File: src/rtl/operand_feeder_if.sv
// Stream and engine-read bundle of the operand feeder: DMA word stream in,
// four operand FIFO read ports plus per-port bias out.
interface operand_feeder_if #(
    parameter int DW = 16
);
    logic          dma_valid;
    logic [DW-1:0] dma_data;
    logic          dma_ready;

    logic          p0_data_fifo_rd_en;
    logic          p0_weight_fifo_rd_en;
    logic          p1_data_fifo_rd_en;
    logic          p1_weight_fifo_rd_en;

    logic [DW-1:0] data_0;
    logic [DW-1:0] weight_0;
    logic [DW-1:0] data_1;
    logic [DW-1:0] weight_1;
    logic [DW-1:0] bias_0;
    logic [DW-1:0] bias_1;

    logic          p0_data_empty;
    logic          p0_weight_empty;
    logic          p1_data_empty;
    logic          p1_weight_empty;
    logic          underflow;

    modport master (
        output dma_valid, dma_data,
        output p0_data_fifo_rd_en, p0_weight_fifo_rd_en,
        output p1_data_fifo_rd_en, p1_weight_fifo_rd_en,
        input  dma_ready,
        input  data_0, weight_0, data_1, weight_1, bias_0, bias_1,
        input  p0_data_empty, p0_weight_empty, p1_data_empty, p1_weight_empty,
        input  underflow
    );

    modport slave (
        input  dma_valid, dma_data,
        input  p0_data_fifo_rd_en, p0_weight_fifo_rd_en,
        input  p1_data_fifo_rd_en, p1_weight_fifo_rd_en,
        output dma_ready,
        output data_0, weight_0, data_1, weight_1, bias_0, bias_1,
        output p0_data_empty, p0_weight_empty, p1_data_empty, p1_weight_empty,
        output underflow
    );
endinterface

File: src/rtl/operand_feeder.sv
// Splits the DMA word stream (bias, BURST_LEN data, BURST_LEN weights per burst)
// into per-port operand FIFOs and bias registers for the conv engine.
module operand_feeder #(
    parameter int DW        = 16,
    parameter int DEPTH     = 32,
    parameter int AW        = 5,
    parameter int BURST_LEN = 16
) (
    input  logic        clk,
    input  logic        rst_n,
    input  logic        start_i,
    input  logic [2:0]  op_type_i,
    input  logic [15:0] burst_num_i,
    output logic        busy_o,
    output logic        done_o,
    operand_feeder_if.slave bus
);
    localparam logic [2:0]  OP_CONV1  = 3'd1;
    localparam logic [2:0]  OP_CONV3  = 3'd2;
    localparam logic [2:0]  OP_CONVP  = 3'd3;
    localparam logic [4:0]  LAST_BEAT = 5'(BURST_LEN - 1);
    localparam logic [AW:0] PTR_ONE   = (AW+1)'(1);

    typedef enum logic [2:0] {S_IDLE, S_BIAS, S_DATA, S_WEIGHT, S_DONE} state_t;

    state_t          state_q;
    logic [2:0]      op_q;
    logic [15:0]     remain_q;
    logic            port_q;
    logic [4:0]      beat_q;
    logic            busy_q;
    logic            done_q;
    logic [DW-1:0]   bias0_q;
    logic [DW-1:0]   bias1_q;
    logic            underflow_q;

    // FIFO index: {port, 0} = data, {port, 1} = weight
    logic [3:0]      rd_en;
    logic [3:0]      wr_en;
    logic [3:0]      empty;
    logic [3:0]      full;
    logic [DW-1:0]   dout [4];
    logic [1:0]      data_idx;
    logic [1:0]      wt_idx;
    logic            ready;
    logic            accept;

    assign rd_en    = {bus.p1_weight_fifo_rd_en, bus.p1_data_fifo_rd_en,
                       bus.p0_weight_fifo_rd_en, bus.p0_data_fifo_rd_en};
    assign data_idx = {port_q, 1'b0};
    assign wt_idx   = {port_q, 1'b1};
    assign accept   = bus.dma_valid & ready;

    // A new burst may only start once the previous burst on that port is drained.
    always_comb begin
        ready = 1'b0;
        case (state_q)
            S_BIAS:   ready = empty[data_idx] & empty[wt_idx];
            S_DATA:   ready = ~full[data_idx];
            S_WEIGHT: ready = ~full[wt_idx];
            default:  ready = 1'b0;
        endcase
    end

    always_comb begin
        wr_en = '0;
        if (accept && state_q == S_DATA)   wr_en[data_idx] = 1'b1;
        if (accept && state_q == S_WEIGHT) wr_en[wt_idx]   = 1'b1;
    end

    always_ff @(posedge clk or negedge rst_n) begin
        if (!rst_n) begin
            state_q  <= S_IDLE;
            op_q     <= '0;
            remain_q <= '0;
            port_q   <= 1'b0;
            beat_q   <= '0;
            busy_q   <= 1'b0;
            done_q   <= 1'b0;
            bias0_q  <= '0;
            bias1_q  <= '0;
        end else begin
            done_q <= 1'b0;
            case (state_q)
                S_IDLE: begin
                    if (start_i) begin
                        op_q     <= op_type_i;
                        remain_q <= burst_num_i;
                        port_q   <= (op_type_i == OP_CONV1);
                        beat_q   <= '0;
                        busy_q   <= 1'b1;
                        if (burst_num_i == 16'd0 ||
                            !(op_type_i == OP_CONV1 || op_type_i == OP_CONV3 ||
                              op_type_i == OP_CONVP))
                            state_q <= S_DONE;
                        else
                            state_q <= S_BIAS;
                    end
                end
                S_BIAS: begin
                    if (accept) begin
                        if (port_q) bias1_q <= bus.dma_data;
                        else        bias0_q <= bus.dma_data;
                        beat_q  <= '0;
                        state_q <= S_DATA;
                    end
                end
                S_DATA: begin
                    if (accept) begin
                        if (beat_q == LAST_BEAT) begin
                            beat_q  <= '0;
                            state_q <= S_WEIGHT;
                        end else begin
                            beat_q <= beat_q + 5'd1;
                        end
                    end
                end
                S_WEIGHT: begin
                    if (accept) begin
                        if (beat_q == LAST_BEAT) begin
                            beat_q   <= '0;
                            remain_q <= remain_q - 16'd1;
                            if (op_q == OP_CONVP) port_q <= ~port_q;
                            state_q  <= (remain_q == 16'd1) ? S_DONE : S_BIAS;
                        end else begin
                            beat_q <= beat_q + 5'd1;
                        end
                    end
                end
                S_DONE: begin
                    done_q  <= 1'b1;
                    busy_q  <= 1'b0;
                    state_q <= S_IDLE;
                end
                default: state_q <= S_IDLE;
            endcase
        end
    end

    genvar gi;
    generate
        for (gi = 0; gi < 4; gi++) begin : g_fifo
            logic [DW-1:0] mem_q [DEPTH];
            logic [AW:0]   wr_ptr_q;
            logic [AW:0]   rd_ptr_q;
            logic [DW-1:0] dout_q;
            logic          rd_ok;

            assign empty[gi] = (wr_ptr_q == rd_ptr_q);
            assign full[gi]  = (wr_ptr_q[AW-1:0] == rd_ptr_q[AW-1:0]) &&
                               (wr_ptr_q[AW] != rd_ptr_q[AW]);
            assign rd_ok     = rd_en[gi] & ~empty[gi];
            assign dout[gi]  = dout_q;

            always_ff @(posedge clk) begin
                if (wr_en[gi]) mem_q[wr_ptr_q[AW-1:0]] <= bus.dma_data;
            end

            always_ff @(posedge clk or negedge rst_n) begin
                if (!rst_n) begin
                    wr_ptr_q <= '0;
                    rd_ptr_q <= '0;
                    dout_q   <= '0;
                end else begin
                    if (wr_en[gi]) wr_ptr_q <= wr_ptr_q + PTR_ONE;
                    if (rd_ok) begin
                        dout_q   <= mem_q[rd_ptr_q[AW-1:0]];
                        rd_ptr_q <= rd_ptr_q + PTR_ONE;
                    end
                end
            end
        end
    endgenerate

    always_ff @(posedge clk or negedge rst_n) begin
        if (!rst_n)                underflow_q <= 1'b0;
        else if (|(rd_en & empty)) underflow_q <= 1'b1;
    end

    assign busy_o              = busy_q;
    assign done_o              = done_q;
    assign bus.dma_ready       = ready;
    assign bus.data_0          = dout[0];
    assign bus.weight_0        = dout[1];
    assign bus.data_1          = dout[2];
    assign bus.weight_1        = dout[3];
    assign bus.bias_0          = bias0_q;
    assign bus.bias_1          = bias1_q;
    assign bus.p0_data_empty   = empty[0];
    assign bus.p0_weight_empty = empty[1];
    assign bus.p1_data_empty   = empty[2];
    assign bus.p1_weight_empty = empty[3];
    assign bus.underflow       = underflow_q;
endmodule
File: src/flat_wrapper.sv
// flat-port wrapper written by rule: the top's interface ports become plain ports
module operand_feeder_flat 
#(
    parameter int DW        = 16,
    parameter int DEPTH     = 32,
    parameter int AW        = 5,
    parameter int BURST_LEN = 16
)
  (clk, rst_n, start_i, op_type_i, burst_num_i, busy_o, done_o, bus_dma_valid, bus_dma_data, bus_p0_data_fifo_rd_en, bus_p0_weight_fifo_rd_en, bus_p1_data_fifo_rd_en, bus_p1_weight_fifo_rd_en, bus_dma_ready, bus_data_0, bus_weight_0, bus_data_1, bus_weight_1, bus_bias_0, bus_bias_1, bus_p0_data_empty, bus_p0_weight_empty, bus_p1_data_empty, bus_p1_weight_empty, bus_underflow);
  operand_feeder_if #(.DW(DW)) bus_i ();
  input  logic clk;
  input  logic rst_n;
  input  logic start_i;
  input  logic [2:0] op_type_i;
  input  logic [15:0] burst_num_i;
  output logic busy_o;
  output logic done_o;
  input wire logic [$bits(bus_i.dma_valid)-1:0] bus_dma_valid;
  input wire logic [$bits(bus_i.dma_data)-1:0] bus_dma_data;
  input wire logic [$bits(bus_i.p0_data_fifo_rd_en)-1:0] bus_p0_data_fifo_rd_en;
  input wire logic [$bits(bus_i.p0_weight_fifo_rd_en)-1:0] bus_p0_weight_fifo_rd_en;
  input wire logic [$bits(bus_i.p1_data_fifo_rd_en)-1:0] bus_p1_data_fifo_rd_en;
  input wire logic [$bits(bus_i.p1_weight_fifo_rd_en)-1:0] bus_p1_weight_fifo_rd_en;
  output wire logic [$bits(bus_i.dma_ready)-1:0] bus_dma_ready;
  output wire logic [$bits(bus_i.data_0)-1:0] bus_data_0;
  output wire logic [$bits(bus_i.weight_0)-1:0] bus_weight_0;
  output wire logic [$bits(bus_i.data_1)-1:0] bus_data_1;
  output wire logic [$bits(bus_i.weight_1)-1:0] bus_weight_1;
  output wire logic [$bits(bus_i.bias_0)-1:0] bus_bias_0;
  output wire logic [$bits(bus_i.bias_1)-1:0] bus_bias_1;
  output wire logic [$bits(bus_i.p0_data_empty)-1:0] bus_p0_data_empty;
  output wire logic [$bits(bus_i.p0_weight_empty)-1:0] bus_p0_weight_empty;
  output wire logic [$bits(bus_i.p1_data_empty)-1:0] bus_p1_data_empty;
  output wire logic [$bits(bus_i.p1_weight_empty)-1:0] bus_p1_weight_empty;
  output wire logic [$bits(bus_i.underflow)-1:0] bus_underflow;
  assign bus_i.dma_valid = bus_dma_valid;
  assign bus_i.dma_data = bus_dma_data;
  assign bus_i.p0_data_fifo_rd_en = bus_p0_data_fifo_rd_en;
  assign bus_i.p0_weight_fifo_rd_en = bus_p0_weight_fifo_rd_en;
  assign bus_i.p1_data_fifo_rd_en = bus_p1_data_fifo_rd_en;
  assign bus_i.p1_weight_fifo_rd_en = bus_p1_weight_fifo_rd_en;
  assign bus_dma_ready = bus_i.dma_ready;
  assign bus_data_0 = bus_i.data_0;
  assign bus_weight_0 = bus_i.weight_0;
  assign bus_data_1 = bus_i.data_1;
  assign bus_weight_1 = bus_i.weight_1;
  assign bus_bias_0 = bus_i.bias_0;
  assign bus_bias_1 = bus_i.bias_1;
  assign bus_p0_data_empty = bus_i.p0_data_empty;
  assign bus_p0_weight_empty = bus_i.p0_weight_empty;
  assign bus_p1_data_empty = bus_i.p1_data_empty;
  assign bus_p1_weight_empty = bus_i.p1_weight_empty;
  assign bus_underflow = bus_i.underflow;
  operand_feeder #(.DW(DW), .DEPTH(DEPTH), .AW(AW), .BURST_LEN(BURST_LEN)) u_core (.clk(clk), .rst_n(rst_n), .start_i(start_i), .op_type_i(op_type_i), .burst_num_i(burst_num_i), .busy_o(busy_o), .done_o(done_o), .bus(bus_i));
endmodule
File: config.mk
export PLATFORM = ihp-sg13g2
export DESIGN_NAME = operand_feeder_flat
export DESIGN_NICKNAME = d
export VERILOG_FILES = /design/src/rtl/operand_feeder_if.sv /design/src/rtl/operand_feeder.sv /design/src/flat_wrapper.sv
export SDC_FILE = /design/constraint.sdc
export NUM_CORES = 2
export LEC_CHECK = 0
export BUFFER_PORTS_ARGS = -buffer_cell sg13g2_buf_4
export CAP_MARGIN = 20
export CORE_UTILIZATION = 50
export CTS_BUF_LIST = sg13g2_buf_16
export DETAILED_ROUTE_END_ITERATION = 10
export GPL_ROUTABILITY_DRIVEN = 0
export PLACE_DENSITY = 0.69
export SYNTH_ARGS = -nofsm -noshare
export SYNTH_HDL_FRONTEND = slang
export SYNTH_SLANG_ARGS = --single-unit
export TNS_END_PERCENT = 30
File: constraint.sdc
create_clock -name clk -period 5.5 [get_ports clk]
set_input_delay 0 -clock clk [delete_from_list [all_inputs] [get_ports clk]]
set_output_delay 0 -clock clk [all_outputs]
set_load 0.02 [all_outputs]
==> flow_summary_export.csv <==
group,metric,value,unit
logic_synthesis,synth_area,189000,sq um
critical_path,ff2ff_path_depth,11,
critical_path,reg2reg_from,"u_core.g_fifo[0].wr_ptr_q[3]$_DFFE_PN0P_",
global_route,grt_pass1_vias,63800,
power_and_ir_drop,seqPwrFrac,0.486,
timing,setup_viol,0,
logic_synthesis,synthCells,6579,
floorplanning,row_count,162,
timing,drv_fanout,2,
placement,dp.cells,8881,
detailed_routing,routedLengthmetal2,177,mm
floorplanning,dieArea,422000,sq um
global_route,antenna_found_initial,9,
detailed_routing,wl_per_cell,36.2,um
clock_network,clk_pin_slew_worst_paths,0.03,ns
logic_synthesis,synthTopCellsByArea,"dfrbpq_1 (58%), mux2_1 (20%), mux4_1 (13%)",
global_route,grt_start_max_net_pins,17,
detailed_routing,dr.pass1.iters,5,
clock_network,worstSkewPairLatency,0.46,ns
floorplanning,core,376000,sq um
logic_synthesis,ys.flop_type,"dfrbpq_1",
cells_and_area,area.growth.synth_to_final,17.4,%
global_route,grtUsageTotal,0.101,
logic_synthesis,synth-warning-count,1,
placement,place_hpwl,259,mm
clock_network,cts.sinks,2223,
detailed_routing,viasPerCell,6.17,
floorplanning,start_util,0.502,
floorplanning,pin_count,147,
logic_synthesis,yosys_register_bits,2223,
detailed_routing,dr_wl_metal4,3.54,mm
clock_network,cts_buffers,359,
power_and_ir_drop,p_leak,11300,nW
logic_synthesis,synth_cell_types,38,
power_and_ir_drop,switching_power,7.84,mW
timing,maxSlewViolCount,0,
power_and_ir_drop,swShare,0.172,
critical_path,startpoint,"u_core.g_fifo[0].wr_ptr_q[3]$_DFFE_PN0P_",
detailed_routing,wl,338,mm
critical_path,path_max_fanout,8,
power_and_ir_drop,p_clk_frac,0.344,
global_route,grt_pass1_wl,505,mm
cells_and_area,nFillCells,17400,
clock_network,cts.repair.resized,0,
global_route,grt_overflow_total,0,
power_and_ir_drop,internal_power,37.8,mW
timing,finClkSkew,0.0159,ns
critical_path,rr_endpoint,"u_core.g_fifo[1].mem_q[16][11]$_DFFE_PP_",
run_status,status,"finished, violations left",
critical_path,arrival,4.26,ns
logic_synthesis,yosysSeqAreaShare,0.576,
run_status,failed_checks,"max-fanout violations",
logic_synthesis,synthTopCellsByCount,"dfrbpq_1 (2223), mux2_1 (2084), mux4_1 (640)",
power_and_ir_drop,p_comb_frac,0.170,
run,maxCapViolations,0,
placement,numPortBuffers,146,
logic_synthesis,synth_largest_area_cell,"dfrbpq_1",
hold_path,hp-class,"in -> async",
cells_and_area,finish.utilization,0.590,
cells_and_area,instances_no_fill,9341,
timing,fmax,255,MHz
timing,hold_violations,0,
timing,rsz0062_at_grt,"no",
detailed_routing,drc_errors,0,
detailed_routing,first_iter_violations,2344,
detailed_routing,ant_nets,0,
logic_synthesis,synth_most_common_cell,"dfrbpq_1",
timing,slew_headroom,0.567,
critical_path,required,5.84,ns
logic_synthesis,avgSynthCellArea,28.7,sq um
critical_path,reg2reg_slack,1.58,ns
clock_network,htree_levels,6,
critical_path,startpoint_type,"register",
logic_synthesis,synth_top_cell_area_share,0.576,
critical_path,setup.worst_path.class,"reg -> reg",
power_and_ir_drop,powerDensity,206,nW/um^2
cells_and_area,drive_gt1_frac,0.0608,
floorplanning,die_w,650,um
critical_path,worstSetupEndpointType,"register",
clock_network,tritoncts,"built",
power_and_ir_drop,ir_drop,4.30,mV
detailed_routing,num_vias,57600,
timing,worst_slew_pin_slew,1.09,ns
floorplanning,nWellTaps,0,
clock_network,clockBufferDepth,4,
timing,layout_min_cycle_time,3.92,ns
timing,fin_tns_setup,0,ns
critical_path,crit_path_end,"u_core.g_fifo[1].mem_q[16][11]$_DFFE_PP_",
clock_network,root_buffer,"buf_16",
floorplanning,die_h,650,um
timing,finalCritPeriodShare,0.713,
detailed_routing,wl_metal3,158,mm
cells_and_area,final_nets,9341,
through the flow:
stage	power, mW	hold WS (ns)	setup slack, ns	instance area [sq um]
2_1_floorplan	29.0	0.0970	3.57	204000
3_3_place_gp	30.1	0.208	1.69	203000
3_5_place_dp	30.1	0.210	1.65	203000
4_1_cts	45.7	0.00561	1.65	222000
5_1_grt	46.6	0.000582	1.39	222000
6_report	45.7	0.168	1.58	222000
flip-flops by register name (all words and copies together) (netlist names), 3 cells and up:
signal,flops
u_core.bus.data_1,16
u_core.bus.data_0,16
u_core.beat_q,5
u_core.bus.bias_1,16
u_core.bus.weight_1,16
u_core.g_fifo.wr_ptr_q,24
u_core.bus.bias_0,16
u_core.g_fifo.mem_q,2048
u_core.g_fifo.rd_ptr_q,24
u_core.state_q,3
u_core.op_q,3
u_core.remain_q,16
u_core.bus.weight_0,16
how the worst min path moves through the flow:
stage	from	end
after global placement	burst_num_i[0]	u_core.remain_q[0]$_DFFE_PN0P_
after detailed placement	burst_num_i[0]	u_core.remain_q[0]$_DFFE_PN0P_
after global routing	bus_dma_data[13]	u_core.bus.bias_1[13]$_DFFE_PN0P_
final	rst_n	u_core.g_fifo[0].wr_ptr_q[0]$_DFFE_PN0P_
after floorplan	rst_n	u_core.beat_q[0]$_DFFE_PN0P_
after CTS	bus_dma_data[13]	u_core.bus.bias_1[13]$_DFFE_PN0P_
worst max-delay path, cell delays in order (launching register included):
cell	delay, ns
dfrbpq_1	0.29
xor2_1	0.13
nor3_2	0.27
nand3_1	0.38
inv_2	0.27
a21oi_2	0.10
o21ai_1	0.31
nand2_2	0.32
buf_1	0.24
nor4_1	0.90
buf_2	0.37
mux2_1	0.20
per-layer routing:
metal   part of all wire  track usage
Metal2              0.52        0.234
Metal3              0.47        0.173
Metal4             0.010     0.000560
Metal5           0.00077     0.000246
power groups by stage:
stage | Clock, mW | Combinational [mW] | Sequential [mW]
6_report | 15.7 | 7.77 | 22.2
5_1_grt | 16.4 | 8.05 | 22.2
4_1_cts | 15.8 | 7.77 | 22.2
3_5_place_dp | 0 | 7.73 | 22.4
3_3_place_gp | 0 | 7.71 | 22.4
2_1_floorplan | 0 | 6.77 | 22.3
cells by family (layout without fill, tap and decap cells):
logic type / after synthesis / after routing / share of synthesized area
muxes: 2724 / 2724 / 0.329
DFF: 2223 / 2223 / 0.576
buffers and inverters: 840 / 1553 / 0.0536
and+or+nand+nor: 511 / 511 / 0.0253
AOI/OAI and AO/OA: 207 / 207 / 0.0102
xor gates and xnor gates: 73 / 73 / 0.00561
other: 1 / 2050 / 0.0000384
layout make-up:
class	instances	area [sq um]	share of cell area
Antenna cell	2	10.9	0.0000491
Clock buffer	401	18200	0.0820
Clock inverter	1	5.44	0.0000245
Inverter	25	138	0.000622
Multi-Input combinational cell	3515	70000	0.315
Sequential cell	2223	109000	0.491
Tie cell	2048	14900	0.0670
Timing Repair Buffer	1126	9750	0.0439
repair_timing:
action | CTS | global route
endpoints found under the hold margin | 444 | 0
setup buffers | 0 | 0
hold buffers | 56 | 0
layout by cell type (no fill, tap or decap), drive strengths merged, types with 14 or more instances in the layout:
cell / count
buf: 1471
nor2: 38
xnor2: 47
nand4: 57
tiehi: 2048
nand3: 92
inv: 26
a21oi: 90
dfrbpq: 2223
xor2: 26
nand2: 118
nor2b: 83
nor4: 32
dlygate4sd3: 56
nor3: 29
o21ai: 99
mux2: 2084
mux4: 640
and2: 14
No activity file was read; power rests on OpenSTA's default activity.
